`src/rtl/if_pkg.sv`:
```
// Shared types and constants for the MIPS instruction-fetch stage.
package if_pkg;

   typedef enum logic [1:0] {
      IDLE  = 2'd0,
      FETCH = 2'd1,
      HOLD  = 2'd2,
      DRAIN = 2'd3
   } if_state_t;

   localparam logic [31:0] NOP_INSTR = 32'h0000_0000;
   localparam int          PC_INC    = 4;

endpackage

```
`src/rtl/if_id_reg.sv`:
```
// IF/ID pipeline register; flush beats enable and loads a NOP bubble.
import if_pkg::*;

module if_id_reg #(
   parameter int ADDR_W = 32,
   parameter int DATA_W = 32
) (
   input  logic              clk,
   input  logic              rst_n,
   input  logic              enable,
   input  logic              flush,
   input  logic [DATA_W-1:0] instr,
   input  logic [ADDR_W-1:0] pc_plus4,
   input  logic              valid,
   output logic [DATA_W-1:0] if_id_instr,
   output logic [ADDR_W-1:0] if_id_pc_plus4,
   output logic              if_id_valid
);

   always_ff @(posedge clk) begin
      if (!rst_n || flush) begin
         if_id_instr    <= DATA_W'(NOP_INSTR);
         if_id_pc_plus4 <= '0;
         if_id_valid    <= 1'b0;
      end else if (enable) begin
         if_id_instr    <= instr;
         if_id_pc_plus4 <= pc_plus4;
         if_id_valid    <= valid;
      end
   end

endmodule

```
`src/rtl/if_stage.sv`:
```
// Instruction-fetch stage: PC, imem requests, stall hold buffer, redirect drain.
// Define IF_PERF_CNT_EN to add the stall/flush performance counters.
import if_pkg::*;

module if_stage #(
   parameter logic [31:0] RESET_PC = 32'h0000_0000,
   parameter int          ADDR_W   = 32,
   parameter int          DATA_W   = 32
) (
   input  logic              clk,
   input  logic              rst_n,
   input  logic              pc_write_enable,
   input  logic              if_id_write_enable,
   input  logic              redirect_valid,
   input  logic [ADDR_W-1:0] redirect_pc,
   output logic              imem_req,
   output logic [ADDR_W-1:0] imem_addr,
   input  logic              imem_ready,
   input  logic [DATA_W-1:0] imem_rdata,
   output logic [DATA_W-1:0] if_id_instr,
   output logic [ADDR_W-1:0] if_id_pc_plus4,
   output logic              if_id_valid
`ifdef IF_PERF_CNT_EN
   ,
   output logic [31:0]       perf_stall_cnt,
   output logic [31:0]       perf_flush_cnt
`endif
);

   if_state_t         state, state_n;
   logic [ADDR_W-1:0] pc, pc_n, pc_plus4;
   logic [ADDR_W-1:0] drain_addr, drain_addr_n;
   logic [DATA_W-1:0] hold_instr, hold_instr_n;
   logic [ADDR_W-1:0] hold_pc4, hold_pc4_n;
   logic              hold_valid, hold_valid_n;

   logic              ld_en, ld_flush, ld_valid;
   logic [DATA_W-1:0] ld_instr;
   logic [ADDR_W-1:0] ld_pc4;

   assign pc_plus4  = pc + ADDR_W'(PC_INC);
   assign imem_req  = (state == FETCH) || (state == DRAIN);
   assign imem_addr = (state == DRAIN) ? drain_addr : pc;

   always_ff @(posedge clk) begin
      if (!rst_n) begin
         state      <= IDLE;
         pc         <= ADDR_W'(RESET_PC);
         drain_addr <= '0;
         hold_instr <= '0;
         hold_pc4   <= '0;
         hold_valid <= 1'b0;
      end else begin
         state      <= state_n;
         pc         <= pc_n;
         drain_addr <= drain_addr_n;
         hold_instr <= hold_instr_n;
         hold_pc4   <= hold_pc4_n;
         hold_valid <= hold_valid_n;
      end
   end

   always_comb begin
      state_n      = state;
      pc_n         = pc;
      drain_addr_n = drain_addr;
      hold_instr_n = hold_instr;
      hold_pc4_n   = hold_pc4;
      hold_valid_n = hold_valid;
      ld_en        = 1'b0;
      ld_flush     = 1'b0;
      ld_instr     = DATA_W'(NOP_INSTR);
      ld_pc4       = '0;
      ld_valid     = 1'b0;

      if (redirect_valid) begin
         pc_n         = {redirect_pc[ADDR_W-1:2], 2'b00};
         ld_flush     = 1'b1;
         hold_valid_n = 1'b0;
         case (state)
            // a pending request keeps its address until the memory accepts it
            FETCH:   if (!imem_ready) begin
                        drain_addr_n = pc;
                        state_n      = DRAIN;
                     end
            DRAIN:   state_n = DRAIN;
            default: state_n = FETCH;
         endcase
      end else begin
         case (state)
            IDLE: state_n = FETCH;
            FETCH: begin
               if (imem_ready) begin
                  if (if_id_write_enable) begin
                     ld_en    = 1'b1;
                     ld_instr = imem_rdata;
                     ld_pc4   = pc_plus4;
                     ld_valid = 1'b1;
                     if (pc_write_enable) pc_n = pc_plus4;
                  end else begin
                     hold_instr_n = imem_rdata;
                     hold_pc4_n   = pc_plus4;
                     hold_valid_n = 1'b1;
                     state_n      = HOLD;
                  end
               end else if (if_id_write_enable) begin
                  ld_en = 1'b1;
               end
            end
            HOLD: begin
               if (if_id_write_enable) begin
                  ld_en        = 1'b1;
                  ld_instr     = hold_instr;
                  ld_pc4       = hold_pc4;
                  ld_valid     = hold_valid;
                  hold_valid_n = 1'b0;
                  pc_n         = pc_plus4;
                  state_n      = FETCH;
               end
            end
            DRAIN: begin
               ld_en = if_id_write_enable;
               if (imem_ready) state_n = FETCH;
            end
            default: state_n = IDLE;
         endcase
      end
   end

   if_id_reg #(.ADDR_W(ADDR_W), .DATA_W(DATA_W)) u_if_id_reg (
      .clk            (clk),
      .rst_n          (rst_n),
      .enable         (ld_en),
      .flush          (ld_flush),
      .instr          (ld_instr),
      .pc_plus4       (ld_pc4),
      .valid          (ld_valid),
      .if_id_instr    (if_id_instr),
      .if_id_pc_plus4 (if_id_pc_plus4),
      .if_id_valid    (if_id_valid)
   );

`ifdef IF_PERF_CNT_EN
   always_ff @(posedge clk) begin
      if (!rst_n) begin
         perf_stall_cnt <= '0;
         perf_flush_cnt <= '0;
      end else begin
         if (!if_id_write_enable) perf_stall_cnt <= perf_stall_cnt + 32'd1;
         if (redirect_valid)      perf_flush_cnt <= perf_flush_cnt + 32'd1;
      end
   end
`endif

endmodule

```
`config.mk`:
```
export PLATFORM = ihp-sg13g2
export DESIGN_NAME = if_stage
export DESIGN_NICKNAME = d
export VERILOG_FILES = /design/src/rtl/if_pkg.sv /design/src/rtl/if_id_reg.sv /design/src/rtl/if_stage.sv
export SDC_FILE = /design/constraint.sdc
export NUM_CORES = 1
export LEC_CHECK = 0
export ABC_AREA = 1
export BUFFER_PORTS_ARGS = -buffer_cell sg13g2_buf_4
export CORE_UTILIZATION = 57
export CTS_CLUSTER_DIAMETER = 30
export DETAILED_ROUTE_END_ITERATION = 12
export PLACE_DENSITY_LB_ADDON = 0.05
export SLEW_MARGIN = 20
export SYNTH_ARGS = -nofsm -noshare
export SYNTH_HDL_FRONTEND = slang
export SYNTH_HIERARCHICAL = 1
export SYNTH_SLANG_ARGS = --single-unit
```
`constraint.sdc`:
```
create_clock -name clk -period 2.9 [get_ports clk]
set_input_delay 0.58 -clock clk [delete_from_list [all_inputs] [get_ports clk]]
set_output_delay 0.58 -clock clk [all_outputs]
set_load 0.01 [all_outputs]
```
==> results of run 1 <==
layout by cell type (no fill, tap or decap):
master	n
a221oi_1	18
dfrbpq_1	190
inv_4	1
nand2b_2	3
nor4_1	1
xnor2_1	14
tielo	4
buf_8	33
buf_4	163
nor3_2	4
nor2_2	1
tiehi	190
nand2_2	3
xor2_1	1
nand3b_1	1
a21oi_1	149
nand3_1	7
or2_1	1
buf_2	2
a21oi_2	51
buf_16	16
nor2_1	15
nand2_1	271
nor3_1	6
nand4_1	3
inv_1	131
o21ai_1	203
a21o_1	4
buf_1	124
and2_1	9
nand2b_1	6
inv_2	1
and3_1	1
report_power, final:
part | internal, mW | switching, mW
clock network | 1.64 | 0.806
registers | 3.67 | 0.0452
logic | 0.184 | 0.298
total | 5.49 | 1.15
state kept, by name, summed over array words and instances (netlist names):
register / flops
hold_valid: 1
u_if_id_reg/if_id_valid: 1
hold_pc4: 30
u_if_id_reg/if_id_instr: 32
hold_instr: 32
u_if_id_reg/if_id_pc_plus4: 32
state: 2
drain_addr: 30
pc: 30
layout make-up:
class | count | area [um2] | area share, %
inverters | 131 | 720 | 3.10
clock buffers | 49 | 1500 | 6.47
tie cells | 194 | 1410 | 6.05
multi-input cells | 772 | 7020 | 30.2
flip-flops and latches | 190 | 9310 | 40.0
repair buffers | 289 | 3280 | 14.1
clock inverters | 2 | 10.9 | 0.0468
worst max-delay path by stage:
stage                                      to  slack (ns)  depth (start not counted)
6_report       u_if_id_reg/if_id_pc_plus4[31]        0.51                         15
3_5_place_dp   u_if_id_reg/if_id_pc_plus4[31]        0.52                         15
5_1_grt        u_if_id_reg/if_id_pc_plus4[31]        0.23                         15
3_3_place_gp   u_if_id_reg/if_id_pc_plus4[31]        0.62                         15
4_1_cts        u_if_id_reg/if_id_pc_plus4[31]        0.49                         15
2_1_floorplan  u_if_id_reg/if_id_pc_plus4[30]        0.88                         15
routing by layer:
metal   track usage (%)  vias up
Metal1                -     4755
Metal4            0.253        0
Metal3             16.1      182
Metal2             28.4     3950
Metal5                0        -
cells by family (layout without fill, tap and decap cells):
family | Yosys count | in the layout | synth area share, %
AOI/OAI and AO/OA | 425 | 425 | 23.5
xor gates and xnor gates | 15 | 15 | 1.20
buffers and inverters | 225 | 471 | 9.58
DFF | 190 | 190 | 51.5
other | 3 | 194 | 0.120
and+or+nand+nor | 332 | 332 | 14.2
worst register-to-register path, delay by kind of cell (launching register included):
kind | cells | stage delay (ns)
flops | 1 | 0.25
simple gates | 12 | 1.81
buf+inv | 1 | 0.05
compound gates | 2 | 0.17
==> impl_metrics.yaml, run 1 <==
finish:
  postLayoutCellArea_um2: 23300
  n_antenna_cell: 0
  layout.nets: 1697
  synthToLayoutAreaGrowth_pct: 28.6
  nFillCells: 1411
  drive_gt1_share_pct: 17.1
  finalCoreUtilization_pct: 75.3
  stdcell_count: 1627
setup_path:
  cp-startpoint: "pc[3]"
  ff2ff_path_depth: 15
  critPathSlowestCell: "nand4_1"
  r2r_slack_ns: 0.51
  critPathArrivalTime_ns: 2.64
  cp_top_family: "simple AND/OR/NAND/NOR gates"
  cp-start-kind: "register"
  critPathMaxStageDelay_ns: 0.28
  required_ns: 3.14
  r2r-end: "u_if_id_reg/if_id_pc_plus4[31]"
  path_cells: "nand2_2 > nor3_2 > nand4_1 > nor3_2 > nand4_1 > nor3_2 > nand3_1 > nor2_2 > nand2_2 > or2_1 > nand2_1 > inv_1 > o21ai_1 > nand2_1 > a21oi_1"
  endpoint_kind: "register"
  cp_common_cell: "nor3_2"
  cp_num_buf_inv: 1
  worstPathMaxFanout: 5
  path_class: "reg -> reg"
  rr_startpoint: "pc[3]"
floorplan:
  ioPinCount: 168
  start_util_pct: 58.6
  core_area_um2: 30900
  die_y_um: 213
  die-area_um2: 45400
  die_w_um: 213
  rows: 46
  nWellTaps: 0
routing:
  antenna_left: 0
  wl_metal3_um: 15200
  vias_per_cell: 5.46
  drt-initial-drc-count: 452
  highest_layer: "Metal4"
  wl_metal4_um: 1140
  wl_metal2_um: 20500
  totalWireLength_um: 36900
  dr.pass1.iters: 4
  wl_per_cell_um: 22.7
  vias: 8887
  drc: 0
pwr:
  power.total_mw: 6.64
  ir_drop_v: 0.00685
  cellPowerDensity_nw_per_um2: 285
  p_leak_nw: 625
sta:
  report.final.slew_viol_count: 0
  fin_ws_ns: 0.507
  holdWs_ns: 0.292
  fmax_ghz: 0.418
  worstMarginPinSlew_ns: 0.331
  finalHoldViolCount: 0
  relSlewSlack_pct: 86.8
  skew_ns: 0.00649
  setup_violations: 0
  rsz0062_at_grt: "false"
  min_period_ns: 2.39
  drv_fanout: 1
  fin_crit_sh_pct: 82.5
  finalSetupTns_ns: 0
synthesis:
  synth_area_um2: 18100
  synthTopCellsByArea: "dfrbpq_1 51%, nand2_1 11%, o21ai_1 10%, a21oi_1 7.5%, a21oi_2 4.1%"
  yosysUniqueCellTypes: 33
  synth_seq_cells: 190
  netlist.top_cell.by_area: "dfrbpq_1"
  syn-mean-instance-area_um2: 15.2
  yosysSeqAreaShare_pct: 51.5
  synth.most_common_cell: "nand2_1"
  synthTopCellsByCount: "271 x nand2_1, 203 x o21ai_1, 190 x dfrbpq_1, 149 x a21oi_1, 129 x inv_1"
  ys_warn_count: 4
  yosysTopAreaCellShare_pct: 51.5
  synth_flop_cell: "dfrbpq_1"
  synthCells: 1190
placed_design:
  hpwl_um: 29200
  dp_cells: 1576
  gp_congestion: 0.521
  portBuffers: 163
  dp_worst_setup_slack_ns: 0.520
  dpl_cell_area_um2: 21700
global_route:
  grt_pass1_vias: 9007
  grt.overflow.total: 0
  grt_start_max_net_pins: 17
  antenna_found_initial: 0
  track_usage_pct: 10.8
  grt_first_pass_wirelength_um: 57800
cts:
  cts.reportedPaths.clkPinSlew_ns: 0.03
  post_cts_resize_count: 0
  clock_latency_ns: 0.37
  ctsHoldBuffers: 0
  root_buffer: "buf_8"
  cts_tree: "built"
  cts_max_level: 5
  cts.path.max_buffers: 3
  clock_sinks: 190
  cts_buffers: 49
  post-cts-setup-buffers: 0
min_path:
  min_to: "hold_instr[24]"
  min_from: "hold_instr[24]"
  whs_path_depth: 2
  hold_class: "reg -> reg"
run:
  cap_violations: 0
run_status:
  status: "complete, but fails checks"
  violations: "fanout limit"
(Power assumes the default switching activity.)
==> inputs of run 2 (changes only) <==
CORE_UTILIZATION = 52   (was 57)
clock period = 2.15 ns   (was 2.9 ns; I/O delays follow)
==> impl_metrics.yaml, run 2 (synthesis results as in run 1) <==
run_status:
  status: "complete, but fails checks"
  violations: "fanout limit"
routing:
  wl_per_cell_um: 21.4
  wl_metal4_um: 1150
  drt-initial-drc-count: 376
  wl_metal2_um: 18100
  wl_metal3_um: 16200
  vias_per_cell: 5.31
  vias: 8791
  totalWireLength_um: 35400
  dr.pass1.iters: 4
  drc: 0
  antenna_left: 0
setup_path:
  cp-startpoint: "pc[2]"
  rr_startpoint: "pc[2]"
  required_ns: 2.39
  critPathArrivalTime_ns: 2.24
  r2r_slack_ns: 0.16
  worstPathMaxFanout: 3
  endpoint_kind: "register"
  path_class: "reg -> reg"
  cp-start-kind: "register"
placed_design:
  hpwl_um: 28400
  dp_worst_setup_slack_ns: 0.0544
  dp_cells: 1595
  portBuffers: 163
  gp_congestion: 0.516
finish:
  mostFrequentLayoutCells: "271 x nand2_1, 203 x o21ai_1, 190 x tiehi, 189 x dfrbpq_1, 164 x buf_4"
  mostFrequentLayoutCell: "nand2_1"
  n_antenna_cell: 0
  stdcell_count: 1654
  nFillCells: 1650
  multi_input_area_um2: 7040
  drive_gt1_share_pct: 17.2
  layout.nets: 1724
  synthToLayoutAreaGrowth_pct: 29.8
  reg_top3: "hold_instr x32, u_if_id_reg/if_id_instr x32, u_if_id_reg/if_id_pc_plus4 x32"
  seqCellArea_um2: 9310
run:
  cap_violations: 0
cts:
  cts.path.max_buffers: 3
  root_buffer: "buf_8"
  cts.reportedPaths.clkPinSlew_ns: 0.03
  cts_buffers: 49
  clock_latency_ns: 0.37
  cts_tree: "built"
  cts_max_level: 5
  clock_sinks: 190
  ctsHoldBuffers: 0
global_route:
  grt_start_max_net_pins: 17
  grt_first_pass_wirelength_um: 55800
  grt.overflow.total: 0
  antenna_found_initial: 0
  track_usage_pct: 9.65
  grt_pass1_vias: 8965
sta:
  setup_violations: 0
  finalHoldViolCount: 0
  fin_crit_sh_pct: 92.7
  worstMarginPinSlew_ns: 0.323
  skew_ns: 0.00424
  min_period_ns: 1.99
  relSlewSlack_pct: 87.1
  report.final.slew_viol_count: 0
  fin_ws_ns: 0.157
  fmax_ghz: 0.502
  drv_fanout: 1
  rsz0062_at_grt: "true"
floorplan:
  rows: 48
  ioPinCount: 168
  core_area_um2: 33700
  die_y_um: 221
  nWellTaps: 0
  die-area_um2: 49100
  start_util_pct: 53.7
  die_w_um: 221
pwr:
  cellPowerDensity_nw_per_um2: 381
  p_leak_nw: 786
  ir_drop_v: 0.00763
min_path:
  hold_class: "in -> reg"
  min_from: "if_id_write_enable"
==> run 2: cell count changes in the layout (fill, tap and decap cells not counted) <==
cell      change
buf_1        +23
buf_2         +3
and2_1        -1
and2_2        +1
buf_4         +1
dfrbpq_1      -1
dfrbpq_2      +1
nor4_1        -1
nor4_2        +1
==> run 2: critical path, stage by stage, from the launching register on <==
cell and delay, ns:
dfrbpq_1 0.19, nand2_2 0.08, nor3_2 0.09, nand4_1 0.16, nor3_2 0.15, nand4_1 0.13
buf_2 0.11, nor3_2 0.11, nand3_1 0.11, buf_4 0.11, nor2_2 0.07, nand2_2 0.08
or2_1 0.13, nand2_1 0.04, inv_1 0.06, o21ai_1 0.11, nand2_1 0.07, a21oi_1 0.07
==> run 2: path summary, 6_finish.rpt <==
path,to,depth (start not counted)
max,u_if_id_reg/if_id_pc_plus4[31],17
min,hold_valid,2
max reg2reg,u_if_id_reg/if_id_pc_plus4[31],17
min reg2reg,hold_instr[25],2
==> run 2: area by class of cell <==
type | instances | share of cell area [%]
clock buffer | 49 | 6.41
clock inverter | 2 | 0.0464
inverter | 131 | 3.07
multi-input combinational | 772 | 30.0
sequential | 190 | 39.6
tie | 194 | 6.00
timing repair buffer | 316 | 14.9
==> run 2: stage by stage <==
step	power, mW	utilization [%]	TNS, ns	hold WS, ns	instance area (um2)
floorplan	5.44	-	0	0.271	19500
global placement	5.67	64.9	0	0.281	21900
detailed placement	5.69	64.9	0	0.286	21900
CTS	9.00	69.4	0	0.214	23400
global route	9.24	69.7	-0.0655	0.211	23500
finish	8.95	69.7	0	0.229	23500
==> run 2: metal layers <==
layer | track usage [%] | part of all wire, % | vias to the layer above
Metal2 | 23.2 | 51 | 3801
Metal3 | 15.9 | 46 | 190
Metal4 | 0.296 | 3.2 | 0
Metal5 | 0 | 0 | -
Metal1 | - | - | 4800
==> run 2: where the power goes <==
group	switching (mW)	internal (mW)	total, mW
sequential	0.0549	4.94	5.00
combinational	0.402	0.254	0.657
clock	1.09	2.21	3.30
==> run 2: repair_timing <==
item                                   4_1_cts  5_1_grt
setup endpoints to repair                    0        6
setup buffers                                0        8
gates resized for setup                      0        3
endpoints found under the hold margin        0        0
